This run uses the IHP SG13G2 PDK with a modified .lib file. The gates' delay, capacitance and power values were changed, so the results differ from those of the original IHP SG13G2. The other PDK files (.lef, .gds, wire RC) are unchanged.

--- config.mk ---
export PLATFORM = ihp-sg13g2
export DESIGN_NAME = fifo_reader
export DESIGN_NICKNAME = d
export VERILOG_FILES = /design/src/rtl/fifo_reader_pkg.sv /design/src/rtl/fifo_reader_buf.sv /design/src/rtl/fifo_reader.sv
export SDC_FILE = /design/constraint.sdc
export NUM_CORES = 1
export LEC_CHECK = 0
export ABC_CLOCK_PERIOD_IN_PS = 800
export CAP_MARGIN = 10
export CORE_UTILIZATION = 62
export CTS_BUF_LIST = sg13g2_buf_4 sg13g2_buf_8
export DETAILED_ROUTE_END_ITERATION = 6
export DONT_BUFFER_PORTS = 1
export GPL_TIMING_DRIVEN = 0
export LIB_FILES = /design/modified/sg13g2_stdcell_typ_1p20V_25C.lib
export PLACE_DENSITY = 0.82
export SETUP_SLACK_MARGIN = 0.5
export SYNTH_ARGS = -nofsm -noshare
export SYNTH_HDL_FRONTEND = slang
export SYNTH_SLANG_ARGS = --single-unit
--- constraint.sdc ---
create_clock -name clk -period 0.8 [get_ports clk]
set_clock_uncertainty 0.05 [all_clocks]
set_input_delay 0.16 -clock clk [delete_from_list [all_inputs] [get_ports clk]]
set_output_delay 0.16 -clock clk [all_outputs]
set_load 0.02 [all_outputs]
--- src/rtl/fifo_reader_pkg.sv ---
// fifo_reader_pkg: shared defaults, pointer-width helper and word type for fifo_reader.
package fifo_reader_pkg;
    localparam int DATA_W_D    = 8;
    localparam int BUF_DEPTH_D = 3;
    localparam int CNT_W_D     = 16;
    typedef logic [DATA_W_D-1:0] word_t;
    function automatic int ptr_w(input int depth);
        return (depth > 1) ? $clog2(depth) : 1;
    endfunction
endpackage

--- src/rtl/fifo_reader_buf.sv ---
// fifo_reader_buf: circular prefetch storage with wrapping write/read pointers and occupancy.
module fifo_reader_buf
    import fifo_reader_pkg::*;
#(
    parameter int DATA_W = DATA_W_D,
    parameter int DEPTH = BUF_DEPTH_D,
    localparam int PW = ptr_w(DEPTH),
    localparam int OW = $clog2(DEPTH + 1)
) (
    input  logic              clk,
    input  logic              rst_n,
    input  logic              wr,
    input  logic [DATA_W-1:0] wr_data,
    input  logic              rd,
    output logic [DATA_W-1:0] rd_data,
    output logic [OW-1:0]     occ
);
    logic [DATA_W-1:0] mem [DEPTH];
    logic [PW-1:0] wptr, rptr;
    function automatic logic [PW-1:0] inc(input logic [PW-1:0] p);
        return (p == PW'(DEPTH - 1)) ? '0 : p + 1'b1;
    endfunction
    always_ff @(posedge clk or negedge rst_n) begin
        if (!rst_n) begin
            for (int i = 0; i < DEPTH; i++) mem[i] <= '0;
            wptr <= '0;
            rptr <= '0;
            occ  <= '0;
        end else begin
            if (wr) begin
                mem[wptr] <= wr_data;
                wptr      <= inc(wptr);
            end
            if (rd) rptr <= inc(rptr);
            occ <= occ + OW'(wr) - OW'(rd);
        end
    end
    assign rd_data = mem[rptr];
endmodule

--- src/rtl/fifo_reader.sv ---
// fifo_reader: FWFT valid/ready front end for the registered-read FIFO, with prefetch buffer.
// Optional handshake counter xfer_cnt is built when FIFO_RD_CNT_EN is defined.
module fifo_reader
    import fifo_reader_pkg::*;
#(
    parameter int DATA_W = DATA_W_D,
    parameter int BUF_DEPTH = BUF_DEPTH_D
`ifdef FIFO_RD_CNT_EN
    , parameter int CNT_W = CNT_W_D
`endif
) (
    input  logic              clk,
    input  logic              rst_n,
    input  logic              fifo_empty,
    output logic              fifo_rd_en,
    input  logic [DATA_W-1:0] fifo_rd_data,
    output logic              m_valid,
    input  logic              m_ready,
    output logic [DATA_W-1:0] m_data
`ifdef FIFO_RD_CNT_EN
    , output logic [CNT_W-1:0] xfer_cnt
`endif
);
    localparam int OW = $clog2(BUF_DEPTH + 1);
    logic inflight, pop;
    logic [OW-1:0] occ;
    // Reserve a slot for every word in flight so the buffer can never overflow.
    assign fifo_rd_en = rst_n && !fifo_empty && (int'(occ) + int'(inflight)) < BUF_DEPTH;
    assign m_valid = occ != '0;
    assign pop = m_valid && m_ready;
    always_ff @(posedge clk or negedge rst_n) begin
        if (!rst_n) inflight <= 1'b0;
        else inflight <= fifo_rd_en;
    end
    fifo_reader_buf #(.DATA_W(DATA_W), .DEPTH(BUF_DEPTH)) u_buf (
        .clk(clk),
        .rst_n(rst_n),
        .wr(inflight),
        .wr_data(fifo_rd_data),
        .rd(pop),
        .rd_data(m_data),
        .occ(occ)
    );
`ifdef FIFO_RD_CNT_EN
    always_ff @(posedge clk or negedge rst_n) begin
        if (!rst_n) xfer_cnt <= '0;
        else xfer_cnt <= pop ? xfer_cnt + 1'b1 : xfer_cnt;
    end
`endif
endmodule
--- ihp-sg13g2_excerpts/config.mk ---
# Some lines of ihp-sg13g2/config.mk
# The design's config.mk overrides what is set with ?=.
export DONT_USE_CELLS += \
sg13g2_lgcp_1 \
sg13g2_sighold \
sg13g2_slgcp_1 \
sg13g2_dfrbp_2
export IO_PLACER_V ?= Metal2
export IO_PLACER_H ?= Metal3
export CORE_MARGIN ?= 17.5
export PLACE_DENSITY ?= 0.65
export MIN_ROUTING_LAYER    ?= Metal2
export MAX_ROUTING_LAYER    ?= Metal5
--- ihp-sg13g2_excerpts/tech.lef ---
# Some lines of ihp-sg13g2/lef/sg13g2_tech.lef
LAYER Metal1
  TYPE ROUTING ;
  DIRECTION HORIZONTAL ;
  PITCH 0.42 ;
  WIDTH 0.16 ;
END Metal1
LAYER Metal2
  TYPE ROUTING ;
  DIRECTION VERTICAL ;
  PITCH 0.48 ;
  WIDTH 0.20 ;
END Metal2
LAYER Metal3
  TYPE ROUTING ;
  DIRECTION HORIZONTAL ;
  PITCH 0.42 ;
  WIDTH 0.20 ;
END Metal3
LAYER Metal4
  TYPE ROUTING ;
  DIRECTION VERTICAL ;
  PITCH 0.48 ;
  WIDTH 0.20 ;
END Metal4
LAYER Metal5
  TYPE ROUTING ;
  DIRECTION HORIZONTAL ;
  PITCH 0.42 ;
  WIDTH 0.20 ;
END Metal5
# Some lines of ihp-sg13g2/lef/sg13g2_stdcell.lef
SITE CoreSite
  CLASS CORE ;
  SIZE 0.48 BY 3.78 ;
END CoreSite
--- ihp-sg13g2_excerpts/setRC.tcl ---
# Some lines of ihp-sg13g2/setRC.tcl
# kohm/um and pF/um, for estimates until the routed wires are extracted.
set_layer_rc -layer Metal2 -resistance 2.53519E-03 -capacitance 1.69121E-04
set_layer_rc -layer Metal3 -resistance 1.54329E-03 -capacitance 1.82832E-04
set_layer_rc -layer Metal4 -resistance 6.31424E-04 -capacitance 1.66454E-04
set_layer_rc -layer Metal5 -resistance 6.84051E-04 -capacitance 8.57431E-05
set_wire_rc -signal -resistance 2.07259E-03 -capacitance 1.73072E-04
set_wire_rc -clock -resistance 2.48603E-03 -capacitance 1.44812E-04
--- ihp-sg13g2_excerpts/modified/cells.lib ---
/* Modified .lib (not the original IHP SG13G2 values) */
/* Excerpt of the modified library that the flow read. Cells: for some kinds of gate, the type with
   the most total area after synthesis (run 1). It also covers part of the worst setup path after
   layout (run 1). Delay tables are given for some arcs of that path, cut to the rows and columns
   near its slews and loads. Where several tables fit an arc's edges, the slowest sets its delay;
   tables that set no delay on this path are left out. Further tables are examples, with their first
   few index points only. Other cells, attributes and tables are omitted. */
/* /design/modified/sg13g2_stdcell_typ_1p20V_25C.lib (modified) */
library (sg13g2_stdcell_typ_1p20V_25C) {
  delay_model : table_lookup;
  capacitive_load_unit (1,pf);
  leakage_power_unit : "1pW";
  time_unit : "1ns";
  voltage_unit : "1V";
  input_threshold_pct_fall : 50;
  input_threshold_pct_rise : 50;
  nom_voltage : 1.2;
  output_threshold_pct_fall : 50;
  output_threshold_pct_rise : 50;
  slew_lower_threshold_pct_fall : 20;
  slew_lower_threshold_pct_rise : 20;
  slew_upper_threshold_pct_fall : 80;
  slew_upper_threshold_pct_rise : 80;
  power_lut_template (POWER_7x7ds1) {
    variable_1 : input_transition_time;
    variable_2 : total_output_net_capacitance;
  }
  lu_table_template (TIMING_DELAY_7x7ds1) {
    variable_1 : input_net_transition;
    variable_2 : total_output_net_capacitance;
  }
  power_lut_template (passive_POWER_7x1ds1) {
    variable_1 : input_transition_time;
  }
  cell (sg13g2_a21oi_1) {
    area : 9.072;
    cell_leakage_power : 105.319;
    pin (Y) {
      direction : "output";
      function : "!((A1*A2)+B1)";
      max_capacitance : 0.3;
      timing () {
        related_pin : "B1";
        timing_sense : negative_unate;
        timing_type : combinational;
        when : "(A1 * !A2)";
        cell_fall (TIMING_DELAY_7x7ds1) {
          index_1 ("0.0186, 0.0966");
          index_2 ("0.001, 0.0234");
          values ( \
            "0.0166958, 0.0557648", \
            "0.0330364, 0.0903923" \
          );
        }
      }
    }
    pin (A1) {
      direction : "input";
      capacitance : 0.00232072;
    }
    pin (A2) {
      direction : "input";
      capacitance : 0.00234811;
    }
    pin (B1) {
      direction : "input";
      capacitance : 0.00221628;
    }
  }
  cell (sg13g2_and2_1) {
    area : 9.072;
    cell_leakage_power : 129.353;
    pin (X) {
      direction : "output";
      function : "(A*B)";
      max_capacitance : 0.3;
      timing () {
        related_pin : "A";
        timing_sense : positive_unate;
        timing_type : combinational;
        cell_rise (TIMING_DELAY_7x7ds1) {
          index_1 ("0.0186, 0.0966, 0.174");
          index_2 ("0.001, 0.0234");
          values ( \
            "0.0570158, 0.116171", \
            "0.084699, 0.144691", \
            "0.102865, 0.163568" \
          );
        }
      }
    }
    pin (A) {
      direction : "input";
      capacitance : 0.00175437;
    }
    pin (B) {
      direction : "input";
      capacitance : 0.00174992;
    }
  }
  cell (sg13g2_buf_1) {
    area : 7.2576;
    pin (X) {
      direction : "output";
      function : "A";
      max_capacitance : 0.3;
      timing () {
        related_pin : "A";
        timing_sense : positive_unate;
        timing_type : combinational;
        cell_fall (TIMING_DELAY_7x7ds1) {
          index_1 ("0.0186, 0.0966");
          index_2 ("0.001, 0.0234, 0.039");
          values ( \
            "0.0358348, 0.0733659, 0.0970863", \
            "0.0581273, 0.0966525, 0.120418" \
          );
        }
      }
    }
    pin (A) {
      direction : "input";
      capacitance : 0.00174281;
    }
  }
  cell (sg13g2_buf_8) {
    area : 23.5872;
    cell_leakage_power : 609.567;
    pin (X) {
      direction : "output";
      function : "A";
      max_capacitance : 2.4;
      timing () {
        related_pin : "A";
        timing_sense : positive_unate;
        timing_type : combinational;
        cell_fall (TIMING_DELAY_7x7ds1) {
          index_1 ("0.0186, 0.0966");
          index_2 ("0.001, 0.1872, 0.312");
          values ( \
            "0.0428677, 0.0874371, 0.111725", \
            "0.0681346, 0.113527, 0.137856" \
          );
        }
      }
    }
    pin (A) {
      direction : "input";
      capacitance : 0.00659565;
    }
  }
  cell (sg13g2_dfrbpq_1) {
    area : 48.9888;
    cell_leakage_power : 316.52;
    pin (Q) {
      direction : "output";
      function : "IQ";
      max_capacitance : 0.3;
    }
    pin (CLK) {
      direction : "input";
      capacitance : 0.00246502;
      internal_power () {
        rise_power (passive_POWER_7x1ds1) {
          index_1 ("0.0186, 0.0966, 0.174");
          values ( \
            "0.00950025, 0.00916803, 0.00919073" \
          );
        }
      }
    }
    pin (D) {
      direction : "input";
      capacitance : 0.00126346;
    }
    pin (RESET_B) {
      direction : "input";
      capacitance : 0.00452713;
    }
    ff (IQ,IQN) {
      clear : "RESET_B'";
      clocked_on : "CLK";
      next_state : "D";
    }
  }
  cell (sg13g2_dfrbpq_2) {
    area : 50.8032;
    pin (Q) {
      direction : "output";
      function : "IQ";
      max_capacitance : 0.6;
      timing () {
        related_pin : "CLK";
        timing_sense : non_unate;
        timing_type : rising_edge;
        cell_fall (TIMING_DELAY_7x7ds1) {
          index_1 ("0.0186, 0.0966, 0.174");
          index_2 ("0.001, 0.0468");
          values ( \
            "0.151784, 0.208544", \
            "0.185979, 0.242673", \
            "0.209016, 0.265705" \
          );
        }
      }
    }
    pin (CLK) {
      direction : "input";
      capacitance : 0.00247336;
    }
    pin (D) {
      direction : "input";
      capacitance : 0.00126672;
    }
    pin (RESET_B) {
      direction : "input";
      capacitance : 0.00456634;
    }
    ff (IQ,IQN) {
      clear : "RESET_B'";
      clocked_on : "CLK";
      next_state : "D";
    }
  }
  cell (sg13g2_inv_1) {
    area : 5.4432;
    cell_leakage_power : 64.2633;
    pin (Y) {
      direction : "output";
      function : "!(A)";
      max_capacitance : 0.3;
      timing () {
        related_pin : "A";
        timing_sense : negative_unate;
        timing_type : combinational;
        cell_rise (TIMING_DELAY_7x7ds1) {
          index_1 ("0.0186, 0.0966");
          index_2 ("0.001, 0.0234, 0.039");
          values ( \
            "0.0172743, 0.0713134, 0.107635", \
            "0.0334601, 0.106998, 0.144767" \
          );
        }
      }
    }
    pin (A) {
      direction : "input";
      capacitance : 0.0028101;
    }
  }
  cell (sg13g2_mux2_1) {
    area : 18.144;
    cell_leakage_power : 229.095;
    pin (X) {
      direction : "output";
      function : "(!S*A0)+(S*A1)";
      max_capacitance : 0.3;
      timing () {
        related_pin : "A0";
        timing_sense : positive_unate;
        timing_type : combinational;
        cell_rise (TIMING_DELAY_7x7ds1) {
          index_1 ("0.0186, 0.0966, 0.174");
          index_2 ("0.001, 0.0234, 0.039");
          values ( \
            "0.0575442, 0.108982, 0.141314", \
            "0.0834113, 0.135091, 0.167494", \
            "0.101014, 0.153344, 0.185851" \
          );
        }
      }
      internal_power () {
        related_pin : "S";
        rise_power (POWER_7x7ds1) {
          index_1 ("0.0186, 0.0966, 0.174");
          index_2 ("0.001, 0.0234, 0.039");
          values ( \
            "0.00953061, 0.00993024, 0.00995911", \
            "0.0094347, 0.00981407, 0.00987539", \
            "0.00940194, 0.00970697, 0.00977165" \
          );
        }
      }
    }
    pin (A0) {
      direction : "input";
      capacitance : 0.00197419;
    }
    pin (A1) {
      direction : "input";
      capacitance : 0.00204807;
    }
    pin (S) {
      direction : "input";
      capacitance : 0.00358572;
    }
  }
  cell (sg13g2_nand2_1) {
    area : 7.2576;
    cell_leakage_power : 52.8096;
    pin (Y) {
      direction : "output";
      function : "!(A*B)";
      max_capacitance : 0.3;
      timing () {
        related_pin : "A";
        timing_sense : negative_unate;
        timing_type : combinational;
        cell_rise (TIMING_DELAY_7x7ds1) {
          index_1 ("0.0186, 0.0966, 0.174");
          index_2 ("0.001, 0.0234, 0.039");
          values ( \
            "0.0172657, 0.0660138, 0.098873", \
            "0.0332163, 0.0984299, 0.132461", \
            "0.0411763, 0.124114, 0.16221" \
          );
        }
      }
    }
    pin (A) {
      direction : "input";
      capacitance : 0.00207787;
    }
    pin (B) {
      direction : "input";
      capacitance : 0.00214425;
    }
  }
  cell (sg13g2_nor2b_1) {
    area : 9.072;
    cell_leakage_power : 147.192;
    pin (Y) {
      direction : "output";
      function : "!(A+!B_N)";
      max_capacitance : 0.3;
      timing () {
        related_pin : "A";
        timing_sense : negative_unate;
        timing_type : combinational;
        cell_rise (TIMING_DELAY_7x7ds1) {
          index_1 ("0.0186, 0.0966, 0.174");
          index_2 ("0.001, 0.0234, 0.039");
          values ( \
            "0.0367349, 0.174812, 0.268586", \
            "0.0605843, 0.211494, 0.305389", \
            "0.073441, 0.246274, 0.341649" \
          );
        }
      }
      internal_power () {
        related_pin : "B_N";
        rise_power (POWER_7x7ds1) {
          index_1 ("0.0186, 0.0966, 0.174");
          index_2 ("0.001, 0.0234");
          values ( \
            "0.00628681, 0.00652781", \
            "0.00614326, 0.00645173", \
            "0.0060952, 0.00637854" \
          );
        }
      }
    }
    pin (A) {
      direction : "input";
      capacitance : 0.0026019;
    }
    pin (B_N) {
      direction : "input";
      capacitance : 0.00201668;
    }
  }
  cell (sg13g2_o21ai_1) {
    area : 9.072;
    cell_leakage_power : 134.238;
    pin (Y) {
      direction : "output";
      function : "!((A1+A2)*B1)";
      max_capacitance : 0.3;
      timing () {
        related_pin : "A2";
        timing_sense : negative_unate;
        timing_type : combinational;
        cell_rise (TIMING_DELAY_7x7ds1) {
          index_1 ("0.0186, 0.0966");
          index_2 ("0.001, 0.0234, 0.039");
          values ( \
            "0.039769, 0.147128, 0.22014", \
            "0.0597702, 0.171355, 0.244607" \
          );
        }
      }
    }
    pin (A1) {
      direction : "input";
      capacitance : 0.00246123;
    }
    pin (A2) {
      direction : "input";
      capacitance : 0.00243864;
    }
    pin (B1) {
      direction : "input";
      capacitance : 0.00234303;
    }
  }
  cell (sg13g2_or2_1) {
    area : 9.072;
    cell_leakage_power : 110.299;
    pin (X) {
      direction : "output";
      function : "(A+B)";
      max_capacitance : 0.3;
      timing () {
        related_pin : "A";
        timing_sense : positive_unate;
        timing_type : combinational;
        cell_rise (TIMING_DELAY_7x7ds1) {
          index_1 ("0.0186, 0.0966, 0.174");
          index_2 ("0.001, 0.0234, 0.039");
          values ( \
            "0.035511, 0.0770748, 0.104438", \
            "0.0589242, 0.100818, 0.128214", \
            "0.0740231, 0.116464, 0.143835" \
          );
        }
      }
    }
    pin (A) {
      direction : "input";
      capacitance : 0.00234531;
    }
    pin (B) {
      direction : "input";
      capacitance : 0.00218226;
    }
  }
  cell (sg13g2_xnor2_1) {
    area : 14.5152;
    cell_leakage_power : 136.337;
    pin (Y) {
      direction : "output";
      function : "!(A^B)";
      max_capacitance : 0.3;
      timing () {
        related_pin : "A";
        timing_sense : non_unate;
        timing_type : combinational;
        cell_rise (TIMING_DELAY_7x7ds1) {
          index_1 ("0.0186, 0.0966");
          index_2 ("0.001, 0.0234");
          values ( \
            "0.056028, 0.192007", \
            "0.0843959, 0.22514" \
          );
        }
      }
    }
    pin (A) {
      direction : "input";
      capacitance : 0.00528448;
    }
    pin (B) {
      direction : "input";
      capacitance : 0.00478301;
    }
  }
}
Results with the modified .lib:
## After elaboration in Yosys (flattened, before gate mapping)

Cells that the tools add are included.

- Bits of input ports: 12
- Word-level logic and storage cells: 34
- Register bits after elaboration: 31
- Output and inout bits: 10

- $lt $le $gt $ge: 4
- Reduce and logical (&&, ||, !) cells: 6
- Multiplexer cells: 8
- Add/subtract/negate cells: 5
- Bitwise gates (word level): 2
- Equal/unequal tests: 2

Operators with widths:

| cell | count |
|---|---|
| bitwise mux 24 bit | 1 |
| two-way mux 8 bit | 3 |
| binary-select mux 8 bit (select 2 bit) | 1 |
| demux 8 bit (select 2 bit) | 1 |
| greater-or-equal comparator 3 bit (second input constant) | 2 |
| inverter 2 -> 3 bit | 2 |
| adder 2 x 1 -> 2 bit (second input constant) | 2 |
| equality test 2 bit (second input constant) | 2 |
| logical AND 1 bit | 4 |
| two-way mux 2 bit | 2 |
| adder 2 x 1 -> 3 bit | 1 |
| less-than comparator 3 x 1 -> 1 bit (second input constant) | 1 |
| less-than comparator 3 x 2 -> 1 bit (second input constant) | 1 |
| adder 2 x 1 -> 2 bit | 1 |
| nonzero test 2 bit | 1 |
| subtractor 2 x 1 -> 2 bit | 1 |
| zero test 1 bit | 1 |

## Longest topological paths before layout

Gate-level depths: netlist (run 1).

- Depth in word-level cells: 6
- Mapped depth: 4

## Hierarchy

A second synthesis (run 1) with hierarchy kept.

- Cells, all modules: 119
- Area, all modules: 2554.7 µm²

Modules (own cells, without submodules):

| module | cells an instance | area an instance (µm²) | instances | sequential area each (µm²) |
|---|---|---|---|---|
| fifo_reader_buf | 112 | 2454.9 | 1 | 1469.7 |
| fifo_reader | 7 | 99.8 | 1 | 49.0 |

## Worst setup path before layout (run 1)

No wires, ideal clock.

- Path kind: register -> register
- Start point: reg inflight
- End point: reg u_buf.mem[16] (netlist bit)
- Required time: 642 ps
- Slack: 62 ps
- Stages on the path, launching flop included: 5
- Buffers on the path: 1
- Arrival time: 580 ps
- Clock period less this slack: 738 ps
- Cell sequence: dfrbpq_1 > nor2b_2 > nor2b_2 > buf_8 > mux2_1

RTL lines:

| what | line | RTL |
|---|---|---|
| start, declared | fifo_reader.sv:25 | `logic inflight, pop;` |
| start signal, assigned | fifo_reader.sv:33 | `else inflight <= fifo_rd_en;` |
| end signal, assigned by index | fifo_reader_buf.sv:31 | `mem[wptr] <= wr_data;` |
| end, declared | fifo_reader_buf.sv:18 | `logic [DATA_W-1:0] mem [DEPTH];` |

## Worst setup path after layout (run 1)

- Start point: reg u_buf.rptr[1]
- End point: out m_data[4]

- Cells in the longest elaborated chain, start to end: 4

RTL lines:

| what | line | RTL |
|---|---|---|
| start, declared | fifo_reader_buf.sv:19 | `logic [PW-1:0] wptr, rptr;` |
| start signal, assigned | fifo_reader_buf.sv:34 | `if (rd) rptr <= inc(rptr);` |
| inverter 2 -> 3 bit (not written as such) | fifo_reader_buf.sv:38 | `assign rd_data = mem[rptr];` |
| binary-select mux 8 bit (select 2 bit) | fifo_reader_buf.sv:38 |  |
| two-way mux 8 bit (not written as such) (2 in series) | fifo_reader_buf.sv:38 |  |
| end, declared | fifo_reader.sv:19 | `output logic [DATA_W-1:0] m_data` |

Every way passes these cells. The select of a mux whose other input is x is not followed.

## Use of the excerpt's cells after synthesis (run 1)

Cells by type:

| library cell | count | area of all instances (µm²) |
|---|---|---|
| dfrbpq_1 | 31 | 1518.7 |
| mux2_1 | 25 | 453.6 |
| nor2b_1 | 11 | 99.8 |
| o21ai_1 | 11 | 99.8 |
| a21oi_1 | 9 | 81.6 |
| nand2_1 | 9 | 65.3 |
| buf_8 | 1 | 23.6 |
| buf_1 | 3 | 21.8 |
| and2_1 | 2 | 18.1 |
| xnor2_1 | 1 | 14.5 |
| inv_1 | 2 | 10.9 |
| or2_1 | 1 | 9.1 |
| other types (8) | 12 | 134.3 |
| total | 118 | 2551.0 |

## Worst setup path after layout (run 1), arc by arc

Loads are pin plus wire capacitance. Wire resistance can move a delay away from a plain table lookup.

- Path kind: register -> output
- Launch clock arrival: 0.1287 ns

Arc by arc:

| library cell | arc | transitions | input wire delay (ns) | input slew (ns) | load capacitance (pF) | cell delay (ns) | output arrival (ns) |
|---|---|---|---|---|---|---|---|
| dfrbpq_2 | CLK->Q | rise->fall | 0.0000 | 0.0228 | 0.0097 | 0.1644 | 0.2930 |
| buf_8 | A->X | fall->fall | 0.0001 | 0.0261 | 0.0199 | 0.0498 | 0.3429 |
| buf_1 | A->X | fall->fall | 0.0002 | 0.0156 | 0.0047 | 0.0412 | 0.3843 |
| buf_2 | A->X | fall->fall | 0.0000 | 0.0165 | 0.0153 | 0.0537 | 0.4381 |
| nor2b_1 | A->Y | fall->rise | 0.0002 | 0.0240 | 0.0026 | 0.0483 | 0.4866 |
| a21oi_1 | B1->Y | rise->fall | 0.0000 | 0.0423 | 0.0056 | 0.0309 | 0.5175 |
| o21ai_1 | A2->Y | fall->rise | 0.0001 | 0.0404 | 0.0260 | 0.1657 | 0.6832 |

- Arrival time: 0.6841 ns
- Required time: 0.5900 ns
- Slack: -0.0941 ns

Results with the modified .lib:
==> results of run 1 <==
[critical path, stage by stage, from the launching register on]
cell	delay [ns]
dfrbpq_2	0.16
buf_8	0.05
buf_1	0.04
buf_2	0.05
nor2b_1	0.05
a21oi_1	0.03
o21ai_1	0.17
[Yosys cell counts]
cell type	instances
a21o_1	2
a21oi_1	9
a221oi_1	1
and2_1	2
buf_1	3
buf_2	2
buf_8	1
dfrbpq_1	31
inv_1	2
mux2_1	25
nand2_1	9
nand2b_1	1
nand3b_1	1
nor2_1	1
nor2b_1	11
nor2b_2	3
nor3_1	1
o21ai_1	11
or2_1	1
xnor2_1	1
[power groups by stage]
stage / Clock (mW) / Sequential, mW / Combinational [mW]
2_1_floorplan: 0 / 2.76 / 1.37
3_3_place_gp: 0 / 2.82 / 1.55
3_5_place_dp: 0 / 2.86 / 1.66
4_1_cts: 1.02 / 2.86 / 2.25
5_1_grt: 1.10 / 2.95 / 2.69
6_report: 1.04 / 2.90 / 2.53
[state kept, by name, summed over array words and instances, names as in the netlist]
signal and flops:
u_buf.occ 2, u_buf.mem 24, u_buf.wptr 2, inflight 1, u_buf.rptr 2
[path summary, 6_finish.rpt]
check,end,slack [ns],depth (start not counted)
max,m_data[4],-0.09,6
min,u_buf.wptr[1]$_DFFE_PN0P_,0.06,0
max reg2reg,u_buf.mem[17]$_DFFE_PN0P_,0,5
min reg2reg,u_buf.mem[22]$_DFFE_PN0P_,0.21,1
max in group asynchronous,u_buf.mem[14]$_DFFE_PN0P_,0.60,0
min in group clk,u_buf.mem[7]$_DFFE_PN0P_,0.08,1
[stage by stage]
stage | worst slack, ns | std cells | util, % | hold WS [ns]
after floorplan | 0.0911 | 118 | - | 0.189
final | -0.0941 | 161 | 88.8 | 0.0618
after global routing | -0.138 | 161 | 88.8 | 0.0558
after detailed placement | -0.177 | 124 | 69.2 | 0.206
after CTS | -0.0906 | 153 | 84.4 | 0.0713
after global placement | 0.0596 | 118 | 68.1 | 0.203
[cell families (layout without fill, tap and decap cells)]
kind of cell,after synthesis,count (layout),synth area share [%]
AND/OR/NAND/NOR,30,30,10.5
buffers and inverters,8,51,2.92
XOR/XNOR,1,1,0.569
multiplexers,25,25,17.8
AO/OA/AOI/OAI,23,23,8.68
flip-flops,31,31,59.5
[layout make-up]
| cell class | count | area, sq um | share of cell area (%) |
|---|---|---|---|
| buffer | 6 | 147 | 4.29 |
| clock buffer | 9 | 131 | 3.81 |
| clock inverter | 7 | 38.1 | 1.11 |
| inverter | 2 | 10.9 | 0.318 |
| multi-input combinational | 79 | 1030 | 30.0 |
| sequential | 31 | 1530 | 44.5 |
| timing repair buffer | 27 | 548 | 16.0 |
[timing repair]
item                                    4_1_cts  5_1_grt
setup buffers                                13        8
endpoints found under the setup margin       41       41
pin swaps                                     9        7
cloned                                        0        0
resized for setup                            42       16
[routing by layer]
metal	up-vias	part of all wire (%)	GRT usage [%]
Metal5	-	0	0
Metal2	526	54	21.8
Metal4	0	6.2	0.305
Metal3	55	39	11.3
Metal1	513	-	-
==> flow_summary.json, run 1 <==
{
  "outcome": "finished with violations",
  "violations": "negative setup slack",
  "cts_buffer_depth": 2,
  "cp-end-kind": "output port",
  "tns_ns": -0.633,
  "drv_cap": 0,
  "insertion_delay_ns": 0.14,
  "syn_inst": 118,
  "nWellTaps": 0,
  "metal4_length_microns": 366,
  "timing.fmax_mhz": 1120,
  "diodes": 0,
  "route.vias.total": 1094,
  "place.gp.congestion": 0.463,
  "yosysWarnings": 1,
  "required_ns": 0.59,
  "finalPower_mw": 6.47,
  "p_seq_share_pct": 44.8,
  "post-route-period-util_pct": 112,
  "rsz0062_at_grt": "true",
  "core_area_sq_um": 3860,
  "synth_top_area_share_pct": 59.5,
  "grt_antenna_before_repair": 0,
  "wirelength_microns": 5860,
  "crit_type": "register to output port",
  "postRouteAntennaNets": 0,
  "leakage_nw": 57.0,
  "switching_power_mw": 1.54,
  "report.final.slew_viol_count": 0,
  "final_common_cell": "dfrbpq_1",
  "min_period_ns": 0.894,
  "dpl_cell_area_sq_um": 2670,
  "p_sw_share_pct": 23.9,
  "root_buffer": "buf_4",
  "mostFrequentLayoutCells": "27 x dfrbpq_1, 25 x mux2_1, 11 x buf_8, 11 x o21ai_1, 10 x buf_1",
  "globalRoute.totalOverflow": 0,
  "ios": 22,
  "dieWidth_microns": 99.1,
  "grt_max_degree": 33,
  "cts_htree_levels": 3,
  "cts_tree": "built",
  "grt_pass1_wl_microns": 8070,
  "hold_viol": 0,
  "fill_cells": 94,
  "r2r-start": "inflight$_DFF_PN0_",
  "worst_slack_ns": -0.0941,
  "crit_fanout": 2,
  "first_pass_iters": 4,
  "power_frac_clock_pct": 16.0,
  "fin_nets": 168,
  "startpoint": "u_buf.rptr[1]$_DFFE_PN0P_",
  "tightest_slew_ns": 0.191,
  "synth_cell_type_count": 20,
  "port_buffers": 0,
  "synth_area_leaders": "dfrbpq_1 60%, mux2_1 18%, nor2b_1 3.9%, o21ai_1 3.9%, a21oi_1 3.2%",
  "initial_core_util_pct": 66.1,
  "max-vdd-ir-drop_v": 0.0172,
  "crit_arrival_ns": 0.68,
  "syn-cell-area_sq_um": 2550,
  "p_comb_share_pct": 39.2,
  "drv_fanout": 0,
  "routedWlPerCell_microns": 36.4,
  "hold_path.class": "primary input to asynchronous set/reset pin",
  "drive_gt1_share_pct": 34.2,
  "synth.ff_latch_count": 31,
  "drc": 0,
  "metal2_length_microns": 3180,
  "yosysSeqAreaShare_pct": 59.5,
  "slew_headroom_pct": 92.4,
  "setup_violations": 9,
  "fin_area_sq_um": 3430,
  "synth_nets": 130,
  "detail_route.iter0.violations": 75,
  "cp-start-kind": "register",
  "p_int_mw": 4.92,
  "p_per_area_nw_per_um2": 1890,
  "fp-row-count": 16,
  "die_area_sq_um": 9830,
  "syn_avg_cell_area_sq_um": 21.6,
  "clock_sinks": 31,
  "synth_top_cell_by_area": "dfrbpq_1",
  "dr_wl_metal3_microns": 2310,
  "track_usage_pct": 8.01,
  "cts.clk_slew.worst_paths_ns": 0.03,
  "hpwlAfterDp_microns": 3050,
  "post_drt_via_cell_ratio": 6.80,
  "grt_pass1_vias": 1113,
  "numCtsBuffers": 9,
  "dieHeight_microns": 99.1,
  "cts_hold_buffers": 0,
  "areaGrowthSynthToFinish_pct": 34.4
}
No activity file was read; power rests on OpenSTA's default activity.
==> inputs of run 2 (changes only) <==
- ABC_CLOCK_PERIOD_IN_PS: 800 -> 1100
- CORE_UTILIZATION: 62 -> 63
- PLACE_DENSITY: 0.82 -> 0.9
- SKIP_CTS_REPAIR_TIMING: unset -> 1
- clock period: 0.8 -> 1.1 ns (I/O delays scaled with it)
Results with the modified .lib:
==> run 2 against run 1 <==
Compared with the run above: the flow now finishes without violations; largest cell class unchanged; die area down 1.0%; combinational power down 30%; critical path depth unchanged.
==> flow_summary.json, run 2 (synthesized netlist as in run 1, its figures left out) <==
{
  "ios": 22,
  "track_usage_pct": 6.63,
  "initial_core_util_pct": 66.6,
  "diodes": 0,
  "mostFrequentLayoutCells": "28 x dfrbpq_1, 25 x mux2_1, 12 x buf_1, 12 x buf_4, 11 x o21ai_1",
  "path_cells": "buf_8 -> buf_16 -> buf_16 -> buf_16 -> a21oi_1 -> o21ai_1",
  "numCtsBuffers": 9,
  "detail_route.iter0.violations": 100,
  "cp-start-kind": "register",
  "routedWlPerCell_microns": 33.3,
  "grt_pass1_vias": 982,
  "place.gp.congestion": 0.457,
  "dr_wl_metal3_microns": 1980,
  "dieWidth_microns": 98.6,
  "metal2_length_microns": 2940,
  "hold_path.class": "primary input to asynchronous set/reset pin",
  "areaGrowthSynthToFinish_pct": 26.5,
  "setup_violations": 0,
  "dpl_cell_area_sq_um": 2660,
  "final_common_cell": "dfrbpq_1",
  "leakage_nw": 62.6,
  "core_area_sq_um": 3830,
  "fp-row-count": 16,
  "first_pass_iters": 4,
  "postRouteAntennaNets": 0,
  "post_drt_via_cell_ratio": 6.77,
  "clock_sinks": 31,
  "seq_area_sq_um": 1520,
  "crit_fanout": 7,
  "drc": 0,
  "fill_cells": 96,
  "largest_reg_flops": 24,
  "cp-end-kind": "output port",
  "crit_top_cell": "buf_16",
  "required_ns": 0.83,
  "route.vias.total": 1050,
  "cts.clk_slew.worst_paths_ns": 0.03,
  "drv_fanout": 0,
  "fin_nets": 162,
  "crit_type": "register to output port",
  "outcome": "finished clean",
  "cp_top_family": "compound AO/OA/AOI/OAI gates",
  "slew_headroom_pct": 92.1,
  "grt_antenna_before_repair": 0,
  "fin_area_sq_um": 3230,
  "tightest_slew_ns": 0.197,
  "hpwlAfterDp_microns": 3020,
  "rsz0062_at_grt": "true",
  "cp_slowest_stage_delay_ns": 0.16,
  "p_per_area_nw_per_um2": 1430,
  "globalRoute.totalOverflow": 0,
  "grt_max_degree": 33,
  "drive_gt1_share_pct": 27.7,
  "post-route-period-util_pct": 86.5,
  "report.final.slew_viol_count": 0,
  "dieHeight_microns": 98.6,
  "cts_htree_levels": 3,
  "cts_buffer_depth": 2,
  "critPathSlowestCell": "dfrbpq_1",
  "final_util_pct": 84.2,
  "die_area_sq_um": 9730,
  "multi_input_area_sq_um": 1010,
  "max-vdd-ir-drop_v": 0.00568,
  "tns_ns": 0,
  "path_buf_inv": 4,
  "cts_tree": "built",
  "timing.fmax_mhz": 1050,
  "regMostFlops": "u_buf.mem",
  "wirelength_microns": 5150,
  "insertion_delay_ns": 0.13,
  "min_period_ns": 0.952,
  "root_buffer": "buf_4",
  "metal4_length_microns": 235,
  "drv_cap": 0,
  "port_buffers": 0,
  "crit_arrival_ns": 0.68,
  "hold_viol": 0,
  "grt_pass1_wl_microns": 6620,
  "nWellTaps": 0
}
## run 2: changes by cell type in the layout (fill, tap and decap cells not counted), moves of 2 or more
cell,previous run,this run
a21oi_1,3,5
buf_16,7,5
buf_2,5,1
a21oi_2,6,4
buf_1,10,12
buf_8,11,6
buf_4,9,12
## run 2: metrics by stage
stage               hold WS (ns)  worst slack (ns)  cells  power, mW
CTS                        0.134           -0.0793    140       4.01
floorplan                  0.189             0.391    118       3.00
global route               0.126            0.0931    155       4.79
detailed placement         0.205            0.0752    124       3.26
global placement           0.204             0.324    118       3.16
finish                     0.129             0.148    155       4.60
## run 2: power by group
group	switching [mW]	internal, mW
logic	0.615	1.15
registers	0.185	1.91
clock network	0.265	0.479
total	1.06	3.54
## run 2: path summary, 6_finish.rpt
path / cells past startpoint / end / slack [ns] / start
max: 6 / m_data[0] / 0.15 / u_buf.rptr[1]$_DFFE_PN0P_
min: 0 / u_buf.wptr[1]$_DFFE_PN0P_ / 0.13 / rst_n
max reg2reg: 5 / u_buf.mem[20]$_DFFE_PN0P_ / 0.32 / inflight$_DFF_PN0_
max in group asynchronous: 0 / u_buf.occ[0]$_DFF_PN0_ / 0.84 / rst_n
min in group clk: 1 / u_buf.mem[9]$_DFFE_PN0P_ / 0.14 / fifo_rd_data[1]
min reg2reg: 1 / u_buf.mem[16]$_DFFE_PN0P_ / 0.21 / u_buf.mem[16]$_DFFE_PN0P_
## run 2: final cells by class
| type | instances | share of cell area [%] |
|---|---|---|
| clock buffer | 9 | 4.05 |
| inverter | 2 | 0.337 |
| multi-input combinational | 79 | 31.4 |
| sequential | 31 | 47.2 |
| buffer | 6 | 4.27 |
| clock inverter | 7 | 1.18 |
| timing repair buffer | 21 | 11.5 |
## run 2: routing by layer
layer / GRT usage (%) / part of all wire, %
Metal2: 17.9 / 57
Metal5: 0 / 0
Metal4: 0.565 / 4.6
Metal3: 9.24 / 38
